Note: the PDK is modified. The flow below ran on ASAP7 with modified .lib files, in which the cells' delays, pin capacitances and power were randomly rescaled. The results are therefore not those of the original ASAP7. The other PDK files (.lef, .gds, wire RC) are unchanged.

--- config.mk ---
export PLATFORM = asap7
export DESIGN_NAME = sr_serial_ctrl
export DESIGN_NICKNAME = d
export VERILOG_FILES = /design/src/rtl/sr_serial_ctrl.sv
export SDC_FILE = /design/constraint.sdc
export NUM_CORES = 1
export LEC_CHECK = 0
export BUFFER_PORTS_ARGS = -buffer_cell BUFx2_ASAP7_75t_R
export CAP_MARGIN = 30
export CORE_AREA = 2 2 7.8 8
export CORNER = TC
export CTS_CLUSTER_DIAMETER = 8
export DETAILED_ROUTE_END_ITERATION = 10
export DIE_AREA = 0 0 9.8 10
export PLACE_DENSITY_LB_ADDON = 0.08
export SLEW_MARGIN = 20
export SYNTH_ARGS = -nofsm -noshare
export SYNTH_HDL_FRONTEND = slang
export SYNTH_SLANG_ARGS = --single-unit
export TC_NLDM_LIB_FILES = /design/modified/asap7sc7p5t_AO_RVT_TT_nldm_211120.lib /design/modified/asap7sc7p5t_INVBUF_RVT_TT_nldm_220122.lib /design/modified/asap7sc7p5t_OA_RVT_TT_nldm_211120.lib /design/modified/asap7sc7p5t_SIMPLE_RVT_TT_nldm_211120.lib /design/modified/asap7sc7p5t_SEQ_RVT_TT_nldm_220123.lib
--- constraint.sdc ---
# times in ps, capacitances in fF
create_clock -name clk -period 185 [get_ports clk]
set_input_delay 18.5 -clock clk [delete_from_list [all_inputs] [get_ports clk]]
set_output_delay 18.5 -clock clk [all_outputs]
set_load 0.5 [all_outputs]
--- src/rtl/sr_serial_ctrl.sv ---
// rtl/sr_serial_ctrl.sv - load/shift/capture sequencer driving an external shift register as a serial engine
module sr_serial_ctrl #(
  parameter int BITS      = 8,
  parameter int DIV       = 4,
  parameter bit MSB_FIRST = 1'b1
) (
  input  logic            clk,
  input  logic            rst,
  input  logic [BITS-1:0] tx_data,
  input  logic            tx_valid,
  output logic            tx_ready,
  output logic [BITS-1:0] rx_data,
  output logic            rx_valid,
  output logic            busy,
  output logic            sck,
  output logic            cs_n,
  output logic [1:0]      sr_mode,
  output logic [BITS-1:0] sr_load_data,
  input  logic [BITS-1:0] sr_data
);

  localparam int DW = (DIV > 2) ? $clog2(DIV) : 1;
  localparam int BW = $clog2(BITS + 1);
  localparam logic [DW-1:0] DIV_LAST   = DW'(DIV - 1);
  localparam logic [DW-1:0] DIV_HALF   = DW'(DIV / 2);
  localparam logic [BW-1:0] BIT_LAST   = BW'(BITS - 1);
  localparam logic [1:0]    SHIFT_MODE = MSB_FIRST ? 2'b10 : 2'b01;

  typedef enum logic [1:0] {
    S_IDLE,
    S_LOAD,
    S_SHIFT,
    S_DONE
  } state_t;

  state_t          state;
  logic [BITS-1:0] word;
  logic [DW-1:0]   div_cnt;
  logic [BW-1:0]   bit_cnt;

  // Sequencer: accept a word, load it, shift BITS times at the divided rate, capture the result
  always_ff @(posedge clk) begin
    if (rst) begin
      state   <= S_IDLE;
      word    <= '0;
      div_cnt <= '0;
      bit_cnt <= '0;
      rx_data <= '0;
    end else begin
      case (state)
        S_IDLE: begin
          if (tx_valid) begin
            word  <= tx_data;
            state <= S_LOAD;
          end
        end
        S_LOAD: begin
          div_cnt <= '0;
          bit_cnt <= '0;
          state   <= S_SHIFT;
        end
        S_SHIFT: begin
          if (div_cnt == DIV_LAST) begin
            div_cnt <= '0;
            bit_cnt <= bit_cnt + 1'b1;
            if (bit_cnt == BIT_LAST) begin
              state <= S_DONE;
            end
          end else begin
            div_cnt <= div_cnt + 1'b1;
          end
        end
        S_DONE: begin
          // The final shift landed on the edge entering DONE, so sr_data is settled here
          rx_data <= sr_data;
          state   <= S_IDLE;
        end
        default: state <= S_IDLE;
      endcase
    end
  end

  // Output decode from registered state and counters only
  always_comb begin
    tx_ready = 1'b0;
    busy     = 1'b1;
    cs_n     = 1'b0;
    sck      = 1'b0;
    sr_mode  = 2'b00;
    rx_valid = 1'b0;
    case (state)
      S_IDLE: begin
        tx_ready = 1'b1;
        busy     = 1'b0;
        cs_n     = 1'b1;
      end
      S_LOAD: sr_mode = 2'b11;
      S_SHIFT: begin
        sck = (div_cnt >= DIV_HALF);
        if (div_cnt == DIV_LAST) begin
          sr_mode = SHIFT_MODE;
        end
      end
      S_DONE: rx_valid = 1'b1;
      default: begin
        tx_ready = 1'b0;
      end
    endcase
  end

  assign sr_load_data = word;

endmodule

--- asap7_excerpts/config.mk ---
# Excerpt of asap7/config.mk
# A value set with ?= is a default, which the design's own settings replace.
export DONT_USE_CELLS          = *x1p*_ASAP7* *xp*_ASAP7*
export DONT_USE_CELLS          += SDF* ICG*
export IO_PLACER_H             ?= M4
export IO_PLACER_V             ?= M5
export PLACE_DENSITY ?= 0.60
export MIN_ROUTING_LAYER       ?= M2
export MIN_CLK_ROUTING_LAYER   ?= M4
export MAX_ROUTING_LAYER       ?= M7
--- asap7_excerpts/tech.lef ---
# Excerpt of asap7/lef/asap7_tech_1x_201209.lef
LAYER M1
  TYPE ROUTING ;
  DIRECTION VERTICAL ;
  PITCH 0.036 ;
  WIDTH 0.018 ;
END M1
LAYER M2
  TYPE ROUTING ;
  DIRECTION HORIZONTAL ;
  WIDTH 0.018 ;
  PITCH 0.045 0.036 ;
END M2
LAYER M3
  TYPE ROUTING ;
  DIRECTION VERTICAL ;
  PITCH 0.036 ;
  WIDTH 0.018 ;
END M3
LAYER M4
  TYPE ROUTING ;
  DIRECTION HORIZONTAL ;
  PITCH 0.048 ;
  WIDTH 0.024 ;
END M4
LAYER M5
  TYPE ROUTING ;
  DIRECTION VERTICAL ;
  PITCH 0.048 ;
  WIDTH 0.024 ;
END M5
LAYER M6
  TYPE ROUTING ;
  DIRECTION HORIZONTAL ;
  PITCH 0.064 ;
  WIDTH 0.032 ;
END M6
LAYER M7
  TYPE ROUTING ;
  DIRECTION VERTICAL ;
  PITCH 0.064 ;
  WIDTH 0.032 ;
  TYPE ROUTING ;
  DIRECTION VERTICAL ;
END M7
# Excerpt of asap7/lef/asap7sc7p5t_28_R_1x_220121a.lef
SITE asap7sc7p5t
  CLASS CORE ;
  SIZE 0.054 BY 0.270 ;
END asap7sc7p5t
--- asap7_excerpts/setRC.tcl ---
# Excerpt of asap7/setRC.tcl
# Resistance in kohm and capacitance in fF, per um of wire. Final timing uses extracted values instead.
set_layer_rc -layer M2 -resistance 4.62311E-02 -capacitance 1.84542E-01
set_layer_rc -layer M3 -resistance 3.63251E-02 -capacitance 1.53955E-01
set_layer_rc -layer M4 -resistance 2.03083E-02 -capacitance 1.89434E-01
set_layer_rc -layer M5 -resistance 1.93005E-02 -capacitance 1.71593E-01
set_layer_rc -layer M6 -resistance 1.18619E-02 -capacitance 1.76146E-01
set_layer_rc -layer M7 -resistance 1.25311E-02 -capacitance 1.47030E-01
set_wire_rc -signal -resistance 3.23151E-02 -capacitance 1.73323E-01
set_wire_rc -clock -resistance 5.13971E-02 -capacitance 1.44549E-01
--- asap7_excerpts/modified/cells.lib ---
/* modified .lib (not the original values) */
/* An excerpt, not the whole library; the values are the modified ones that the flow read. It holds,
   for a selection of cell families, the type with the most instances after synthesis. It also
   covers part of the worst setup path after layout. Delay tables are given for some arcs of that
   path, cut to the rows and columns near its slews and loads. The other tables are samples, cut to
   their first index points. All files have the units and conditions of the first. Other cells,
   attributes and tables are omitted. */
/* /design/modified/asap7sc7p5t_AO_RVT_TT_nldm_211120.lib (modified) */
library (asap7sc7p5t_AO_RVT_TT_nldm_211120) {
  delay_model : table_lookup;
  capacitive_load_unit (1,ff);
  leakage_power_unit : "1pW";
  time_unit : "1ps";
  voltage_unit : "1V";
  nom_voltage : 0.7;
  lu_table_template (delay_template_7x7_x1) {
    variable_1 : input_net_transition;
    variable_2 : total_output_net_capacitance;
  }
  cell (AO21x1_ASAP7_75t_R) {
    area : 0.08748;
    leakage_power () {
      value : 100.706;
    }
    pin (Y) {
      direction : output;
      function : "(A1 * A2) + (B)";
      timing () {
        related_pin : "A1";
        timing_sense : positive_unate;
        timing_type : combinational;
        cell_rise (delay_template_7x7_x1) {
          index_1 ("5, 10");
          index_2 ("0.72, 1.44, 2.88");
          values ( \
            "16.3236, 19.5276, 25.3494", \
            "17.4083, 20.6107, 26.4272" \
          );
        }
      }
    }
    pin (A1) {
      direction : input;
      capacitance : 0.689471;
    }
    pin (A2) {
      direction : input;
      capacitance : 0.706825;
    }
    pin (B) {
      direction : input;
      capacitance : 0.707714;
    }
  }
}
/* /design/modified/asap7sc7p5t_INVBUF_RVT_TT_nldm_220122.lib (modified) */
library (asap7sc7p5t_INVBUF_RVT_TT_nldm_211120) {
  lu_table_template (delay_template_7x7_x1) {
    variable_1 : input_net_transition;
    variable_2 : total_output_net_capacitance;
  }
  power_lut_template (power_template_7x7_x1) {
    variable_1 : input_transition_time;
    variable_2 : total_output_net_capacitance;
  }
  cell (BUFx2_ASAP7_75t_R) {
    area : 0.0729;
    leakage_power () {
      value : 135.062;
    }
    pin (Y) {
      direction : output;
      function : "A";
    }
    pin (A) {
      direction : input;
      capacitance : 0.790733;
    }
  }
  cell (BUFx3_ASAP7_75t_R) {
    area : 0.08748;
    pin (Y) {
      direction : output;
      function : "A";
      timing () {
        related_pin : "A";
        timing_sense : positive_unate;
        timing_type : combinational;
        cell_rise (delay_template_7x7_x1) {
          index_1 ("5, 10, 20, 40");
          index_2 ("1.44, 2.88, 5.76");
          values ( \
            "9.3549, 10.8232, 13.3982", \
            "10.4359, 11.8969, 14.4703", \
            "12.4436, 13.8901, 16.4462", \
            "15.6325, 17.1221, 19.721" \
          );
        }
      }
    }
    pin (A) {
      direction : input;
      capacitance : 0.931793;
    }
  }
  cell (INVx1_ASAP7_75t_R) {
    area : 0.04374;
    leakage_power () {
      value : 34.2764;
    }
    pin (Y) {
      direction : output;
      function : "!A";
      internal_power () {
        related_pin : "A";
        rise_power (power_template_7x7_x1) {
          index_1 ("5, 10, 20");
          index_2 ("0.72, 1.44");
          values ( \
            "0.217621, 0.223315", \
            "0.208064, 0.213436", \
            "0.204713, 0.208109" \
          );
        }
      }
    }
    pin (A) {
      direction : input;
      capacitance : 0.892696;
    }
  }
  cell (INVx4_ASAP7_75t_R) {
    area : 0.08748;
    pin (Y) {
      direction : output;
      function : "!A";
      timing () {
        related_pin : "A";
        timing_sense : negative_unate;
        timing_type : combinational;
        cell_fall (delay_template_7x7_x1) {
          index_1 ("5, 10");
          index_2 ("2.88, 5.76");
          values ( \
            "4.56136, 6.4558", \
            "5.84102, 7.84254" \
          );
        }
      }
    }
    pin (A) {
      direction : input;
      capacitance : 3.36449;
    }
  }
}
/* /design/modified/asap7sc7p5t_OA_RVT_TT_nldm_211120.lib (modified) */
library (asap7sc7p5t_OA_RVT_TT_nldm_211120) {
  lu_table_template (delay_template_7x7_x1) {
    variable_1 : input_net_transition;
    variable_2 : total_output_net_capacitance;
  }
  power_lut_template (power_template_7x7_x1) {
    variable_1 : input_transition_time;
    variable_2 : total_output_net_capacitance;
  }
  cell (OA211x2_ASAP7_75t_R) {
    area : 0.11664;
    leakage_power () {
      value : 123.588;
    }
    pin (Y) {
      direction : output;
      function : "(A1 * B * C) + (A2 * B * C)";
      timing () {
        related_pin : "A1";
        timing_sense : positive_unate;
        timing_type : combinational;
        cell_rise (delay_template_7x7_x1) {
          index_1 ("5, 10");
          index_2 ("1.44, 2.88");
          values ( \
            "13.8061, 16.0032", \
            "14.5455, 16.7455" \
          );
        }
      }
      internal_power () {
        related_pin : "C";
        when : "(!A1 * A2 * B)";
        rise_power (power_template_7x7_x1) {
          index_1 ("5, 10");
          index_2 ("1.44, 2.88");
          values ( \
            "0.282799, 0.292088", \
            "0.279837, 0.289335" \
          );
        }
      }
    }
    pin (A1) {
      direction : input;
      capacitance : 0.571068;
    }
    pin (A2) {
      direction : input;
      capacitance : 0.604782;
    }
    pin (B) {
      direction : input;
      capacitance : 0.46076;
    }
    pin (C) {
      direction : input;
      capacitance : 0.473211;
    }
  }
}
/* /design/modified/asap7sc7p5t_SIMPLE_RVT_TT_nldm_211120.lib (modified) */
library (asap7sc7p5t_SIMPLE_RVT_TT_nldm_211120) {
  lu_table_template (delay_template_7x7_x1) {
    variable_1 : input_net_transition;
    variable_2 : total_output_net_capacitance;
  }
  cell (AND3x1_ASAP7_75t_R) {
    area : 0.08748;
    leakage_power () {
      value : 114.866;
    }
    pin (Y) {
      direction : output;
      function : "(A * B * C)";
      timing () {
        related_pin : "A";
        timing_sense : positive_unate;
        timing_type : combinational;
        cell_rise (delay_template_7x7_x1) {
          index_1 ("5, 10");
          index_2 ("0.72, 1.44");
          values ( \
            "14.6751, 17.2094", \
            "15.5433, 18.1092" \
          );
        }
      }
    }
    pin (A) {
      direction : input;
      capacitance : 0.825657;
    }
    pin (B) {
      direction : input;
      capacitance : 0.774221;
    }
    pin (C) {
      direction : input;
      capacitance : 0.773206;
    }
  }
  cell (NAND2x1_ASAP7_75t_R) {
    area : 0.08748;
    leakage_power () {
      value : 135.941;
    }
    pin (Y) {
      direction : output;
      function : "(!A) + (!B)";
    }
    pin (A) {
      direction : input;
      capacitance : 1.32685;
    }
    pin (B) {
      direction : input;
      capacitance : 1.32704;
    }
  }
  cell (NAND2x2_ASAP7_75t_R) {
    area : 0.1458;
    pin (Y) {
      direction : output;
      function : "(!A) + (!B)";
      timing () {
        related_pin : "B";
        timing_sense : negative_unate;
        timing_type : combinational;
        cell_rise (delay_template_7x7_x1) {
          index_1 ("20, 40");
          index_2 ("1.44, 2.88, 5.76");
          values ( \
            "9.28105, 11.6743, 15.733", \
            "12.4099, 15.626, 20.7566" \
          );
        }
      }
    }
    pin (A) {
      direction : input;
      capacitance : 2.57555;
    }
    pin (B) {
      direction : input;
      capacitance : 2.73296;
    }
  }
  cell (NOR2x1_ASAP7_75t_R) {
    area : 0.08748;
    leakage_power () {
      value : 73.8565;
    }
    pin (Y) {
      direction : output;
      function : "(!A * !B)";
      timing () {
        related_pin : "A";
        timing_sense : negative_unate;
        timing_type : combinational;
        cell_rise (delay_template_7x7_x1) {
          index_1 ("5, 10, 20");
          index_2 ("0.72, 1.44");
          values ( \
            "5.31779, 6.92535", \
            "6.17932, 7.79957", \
            "7.54718, 9.3501" \
          );
        }
      }
    }
    pin (A) {
      direction : input;
      capacitance : 1.19162;
    }
    pin (B) {
      direction : input;
      capacitance : 1.21044;
    }
  }
  cell (OR3x1_ASAP7_75t_R) {
    area : 0.08748;
    leakage_power () {
      value : 81.0049;
    }
    pin (Y) {
      direction : output;
      function : "(A) + (B) + (C)";
    }
    pin (A) {
      direction : input;
      capacitance : 0.697981;
    }
    pin (B) {
      direction : input;
      capacitance : 0.652613;
    }
    pin (C) {
      direction : input;
      capacitance : 0.652951;
    }
  }
  cell (OR4x2_ASAP7_75t_R) {
    area : 0.11664;
    pin (Y) {
      direction : output;
      function : "(A) + (B) + (C) + (D)";
      timing () {
        related_pin : "C";
        timing_sense : positive_unate;
        timing_type : combinational;
        cell_fall (delay_template_7x7_x1) {
          index_1 ("5, 10");
          index_2 ("2.88, 5.76");
          values ( \
            "43.021, 49.4838", \
            "43.9876, 50.422" \
          );
        }
      }
    }
    pin (A) {
      direction : input;
      capacitance : 0.701217;
    }
    pin (B) {
      direction : input;
      capacitance : 0.650861;
    }
    pin (C) {
      direction : input;
      capacitance : 0.647022;
    }
    pin (D) {
      direction : input;
      capacitance : 0.667571;
    }
  }
  cell (XNOR2x2_ASAP7_75t_R) {
    area : 0.16038;
    leakage_power () {
      value : 338.248;
    }
    pin (Y) {
      direction : output;
      function : "(A * B) + (!A * !B)";
      timing () {
        related_pin : "A";
        timing_sense : positive_unate;
        timing_type : combinational;
        when : "B";
        cell_rise (delay_template_7x7_x1) {
          index_1 ("5, 10, 20");
          index_2 ("1.44, 2.88");
          values ( \
            "19.6628, 22.9812", \
            "20.6995, 24.0175", \
            "22.7182, 26.0251" \
          );
        }
      }
    }
    pin (A) {
      direction : input;
      capacitance : 0.982382;
    }
    pin (B) {
      direction : input;
      capacitance : 0.949751;
    }
  }
}
/* /design/modified/asap7sc7p5t_SEQ_RVT_TT_nldm_220123.lib (modified) */
library (asap7sc7p5t_SEQ_RVT_TT_nldm_220123) {
  lu_table_template (delay_template_7x7) {
    variable_1 : input_net_transition;
    variable_2 : total_output_net_capacitance;
  }
  power_lut_template (passive_power_template_7x1) {
    variable_1 : input_transition_time;
  }
  cell (DFFHQNx1_ASAP7_75t_R) {
    area : 0.2916;
    leakage_power () {
      value : 204.466;
    }
    pin (QN) {
      direction : output;
      function : "IQN";
      timing () {
        related_pin : "CLK";
        timing_sense : non_unate;
        timing_type : rising_edge;
        cell_rise (delay_template_7x7) {
          index_1 ("20, 40");
          index_2 ("1.44, 2.88, 5.76");
          values ( \
            "38.5896, 43.9869, 53.0356", \
            "42.2636, 47.6648, 56.7106" \
          );
        }
      }
    }
    pin (CLK) {
      direction : input;
      capacitance : 0.621904;
      internal_power () {
        when : "(!D * !QN)";
        fall_power (passive_power_template_7x1) {
          index_1 ("5, 10");
          values ( \
            "0.700081, 0.695894" \
          );
        }
      }
    }
    pin (D) {
      direction : input;
      capacitance : 0.732057;
    }
    ff (IQN,IQNN) {
      clocked_on : "CLK";
      next_state : "!D";
    }
  }
}
The following results are with the modified .lib, not the original.
* Cells and area after synthesis, for the excerpt's cell types
** Cells by type
- INVx1 :: count 27, total area 1.181 µm²
- DFFHQNx1 :: count 24, total area 6.998 µm²
- OA211x2 :: count 17, total area 1.983 µm²
- OR3x1 :: count 11, total area 0.962 µm²
- AO21x1 :: count 8, total area 0.700 µm²
- BUFx2 :: count 6, total area 0.437 µm²
- AND3x1 :: count 5, total area 0.437 µm²
- NAND2x1 :: count 4, total area 0.350 µm²
- NOR2x1 :: count 3, total area 0.262 µm²
- XNOR2x2 :: count 1, total area 0.160 µm²
- OR4x2 :: count 1, total area 0.117 µm²
- INVx4 :: count 1, total area 0.087 µm²
- types not in the excerpt (9) :: count 21, total area 2.420 µm²
- all cells :: count 129, total area 16.096 µm²

* Slew, load and delay along the final worst setup path
Extracted parasitics: loads include the wires, and delays are computed at the effective capacitance, not at the whole load.
** Start of the path
- Path kind :: register to output
- Clock arrival at the launching flip-flop :: 33.0 ps
** Arcs
- DFFHQNx1 :: arc CLK -> QN, edge in and out rise -> rise, wire delay to the input 0.0 ps, input slew 31.0 ps, fanout 2, output load 1.97 fF, arc delay 42.6 ps, output arrival 75.5 ps
- BUFx3 :: arc A -> Y, edge in and out rise -> rise, wire delay to the input 0.1 ps, input slew 20.2 ps, fanout 1, output load 3.38 fF, arc delay 14.3 ps, output arrival 90.0 ps
- INVx4 :: arc A -> Y, edge in and out rise -> fall, wire delay to the input 0.1 ps, input slew 8.8 ps, fanout 2, output load 1.72 fF, arc delay 4.7 ps, output arrival 94.8 ps
- OR4x2 :: arc C -> Y, edge in and out fall -> fall, wire delay to the input 0.1 ps, input slew 4.2 ps, fanout 4, output load 5.44 fF, arc delay 48.2 ps, output arrival 143.1 ps
- NAND2x2 :: arc B -> Y, edge in and out fall -> rise, wire delay to the input 1.0 ps, input slew 28.7 ps, fanout 2, output load 2.06 fF, arc delay 11.8 ps, output arrival 155.8 ps
- BUFx3 :: arc A -> Y, edge in and out rise -> rise, wire delay to the input 0.1 ps, input slew 12.5 ps, fanout 1, output load 0.76 fF, arc delay 10.2 ps, output arrival 166.2 ps
** End of the path
- Arrival :: 166.3 ps
- Required time :: 166.5 ps
- Setup slack :: 0.2 ps

The following results are with the modified .lib, not the original.
==> metrics.md <==
| Metric | Value |
|---|---|
| Final setup skew | `3.65 ps` |
| Most frequent CP cell | `BUFx3` |
| Yosys reg bits | `24` |
| CP Cell Sequence | `BUFx3 -> INVx4 -> OR4x2 -> NAND2x2 -> BUFx3` |
| Synth Net Count | `148` |
| RSZ-0062 raised after global routing | `true` |
| Row count | `21` |
| Pins Over Slew Limit | `0` |
| Vias | `1,350` |
| Critical Path Sink Type | `output pin` |
| Syn-to-layout area delta | `37.4%` |
| Core Area | `32.5 um2` |
| Final WL | `374 um` |
| Pre-Repair DR Iteration Count | `3` |
| Slew Limit Headroom | `0.667` |
| I/O pins | `42` |
| Clock Latency Late Sink | `33 ps` |
| Hpwl dp | `288 um` |
| DR WL/cell | `1.63 um` |
| Nets | `208` |
| Critical path data required time | `167 ps` |
| Ranking of synthesized cells by area | `DFFHQNx1 43%, OA211x2 12%, INVx1 7.3%` |
| First-pass GRT wire length | `629 um` |
| Share of cells above drive strength 1 | `0.569` |
| Slew @ Worst Pin | `107 ps` |
| Overflow left after global routing | `0` |
| Minimum hold slack | `4.49 ps` |
| TritonCTS clock tree | `built` |
| Largest net degree at the start of global routing | `22` |
| # DRC | `0` |
| Num CTS Buffers | `3` |
| Max Clk Rate | `5410 MHz` |
| Seq/Total Area, Yosys | `0.435` |
| Tmin final | `185 ps` |
| Clock sink count | `24` |
| Routed Antenna Nets | `0` |
| Delay-heaviest family, CP | `simple AND/OR/NAND/NOR gates` |
| Worst EP arrival | `166 ps` |
| Vias in the first global route | `1,330` |
| Filler instances | `167` |
| Initial DRC count | `74` |
| Final setup TNS | `0 ps` |
| Ys async rst share | `0` |
| Distinct cell type count after synthesis | `21` |
| Critical path class | `reg2out` |
| Antenna Cells | `0` |
| PD cells | `19,900 nW/um2` |
| Initial Utilization | `0.496` |
| Reg2reg setup slack | `11 ps` |
| Maximum vdd drop | `11.1 mV` |
| Area leader, netlist | `DFFHQNx1` |
| Synth Area per Inst | `0.125 um2` |
| Period utilization | `0.999` |
| Static Leak | `19.6 nW` |
| Synth top area share | `0.435` |
| YS warnings | `1` |
| Total Routing Usage GR | `0.0480` |
| CP Max Fanout | `4` |
| Hold Crit Class | `in2reg` |
| Outcome | `complete, no violations` |
| Final Power | `0.000440 W` |
| Die area | `98.0 um2` |
| CTS H-tree lvls | `1` |
| Ys flop type | `DFFHQNx1` |
| Crit path buf inv count | `3` |
| Startpoint types | `register` |
| Final setup vio count | `0` |
| Maxcap violations | `0` |
| # port buffers | `41` |
| Reg clk slew, reported paths | `31 ps` |
| Mapped Cells | `129` |
| Critical path's largest stage delay | `48 ps` |
| Die height | `10 um` |
| Cell Area, Synth | `16.1 um2` |
| Via/cell ratio | `5.87` |
| CTS Root Cell | `BUFx2` |
| Longest Clk Path Bufs | `2` |
| GP Congestion | `0.523` |
| Cell at the slowest stage of the critical path | `OR4x2` |
| Die width | `9.80 um` |
| Final Hold Vio Count | `0` |
## cell families (layout without fill, tap and decap cells)
family                 Yosys count  in the layout  synth area share
AO/OA/AOI/OAI                   38             38             0.266
buffers and inverters           35             94             0.115
flip-flops                      24             24             0.435
AND/OR/NAND/NOR                 31             31             0.174
XOR/XNOR                         1              1           0.00996
## metrics by stage
stage               utilization  cells  setup slack, ps  instance area (um2)
finish                    0.681    230            0.214                 22.1
global route              0.681    230            -6.49                 22.1
CTS                       0.678    231           -0.597                 22.0
detailed placement        0.627    212             23.2                 20.3
global placement          0.627    212             26.1                 20.3
floorplan                     -    129             14.8                 16.1
## power breakdown
group          switching [W]  total, W  internal [W]  leakage, nW
registers         0.00000458  0.000205      0.000200         4.75
clock network      0.0000580  0.000122     0.0000639        0.439
logic              0.0000408  0.000113     0.0000726         14.4
## flip-flops by register name, summed over array words and instances, names as in the netlist
name and count:
state 2, div_cnt 2, rx_data 8, bit_cnt 4
sr_load_data 8
## synth_stat cells (2+ instances only)
library cell and n:
NOR2x1 3, AOI211x1 2, INVx1 27, NAND2x1 4
AND3x1 5, OR3x1 11, AO21x1 8, DFFHQNx1 24
BUFx2 6, OA211x2 17, OA21x2 9, AND2x2 4
## layer usage
layer,wire length [um],track usage,vias up
M1,-,-,551
M2,155,0.106,705
M3,165,0.0901,70
M4,24,0.0171,24
M5,28,0.0215,0
M6,0,0,0
M7,0,0,-
## cell type report
type,instances,area [um2],share of cell area
sequential,24,7.00,0.316
multi-input combinational,70,7.42,0.336
clock buffer,4,0.394,0.0178
tap,42,1.22,0.0554
inverter,28,1.31,0.0593
timing repair buffer,62,4.77,0.216
## layout by cell type, fill, tap and decap left out, drive strengths merged
master	count
OR2	2
AOI211	2
OA21	9
XNOR2	1
NAND2	4
OR3	11
NOR2	3
AND2	4
OR4	1
BUF	66
AO222	1
AO21	8
AND3	5
AND4	1
OA211	17
AO221	1
INV	28
DFFHQN	24
## worst reg2reg max path: cells and delay by family (launching register included)
kind / cells / stage delay [ps]
buffers and inverters: 2 / 19
AO/OA/AOI/OAI: 2 / 62
flip-flops: 1 / 43
AND/OR/NAND/NOR: 1 / 48
## repair_timing
action | CTS | global route
endpoints found under the setup margin | 3 | 6
pin swaps | 1 | 1
hold endpoints to repair | 9 | 0
gates resized for setup | 4 | 5
setup buffers | 6 | 1
hold buffers | 9 | 0
## final timing paths
check / from / endpoint / cells past startpoint
worst max-delay path: state[0] / sr_mode[1] / 5
worst min-delay path: rst / bit_cnt[3] / 3
worst max register to register: state[0] / bit_cnt[1] / 5
worst min register to register: bit_cnt[3] / bit_cnt[3] / 2
Note: power is estimated with default switching activity, not from simulation.
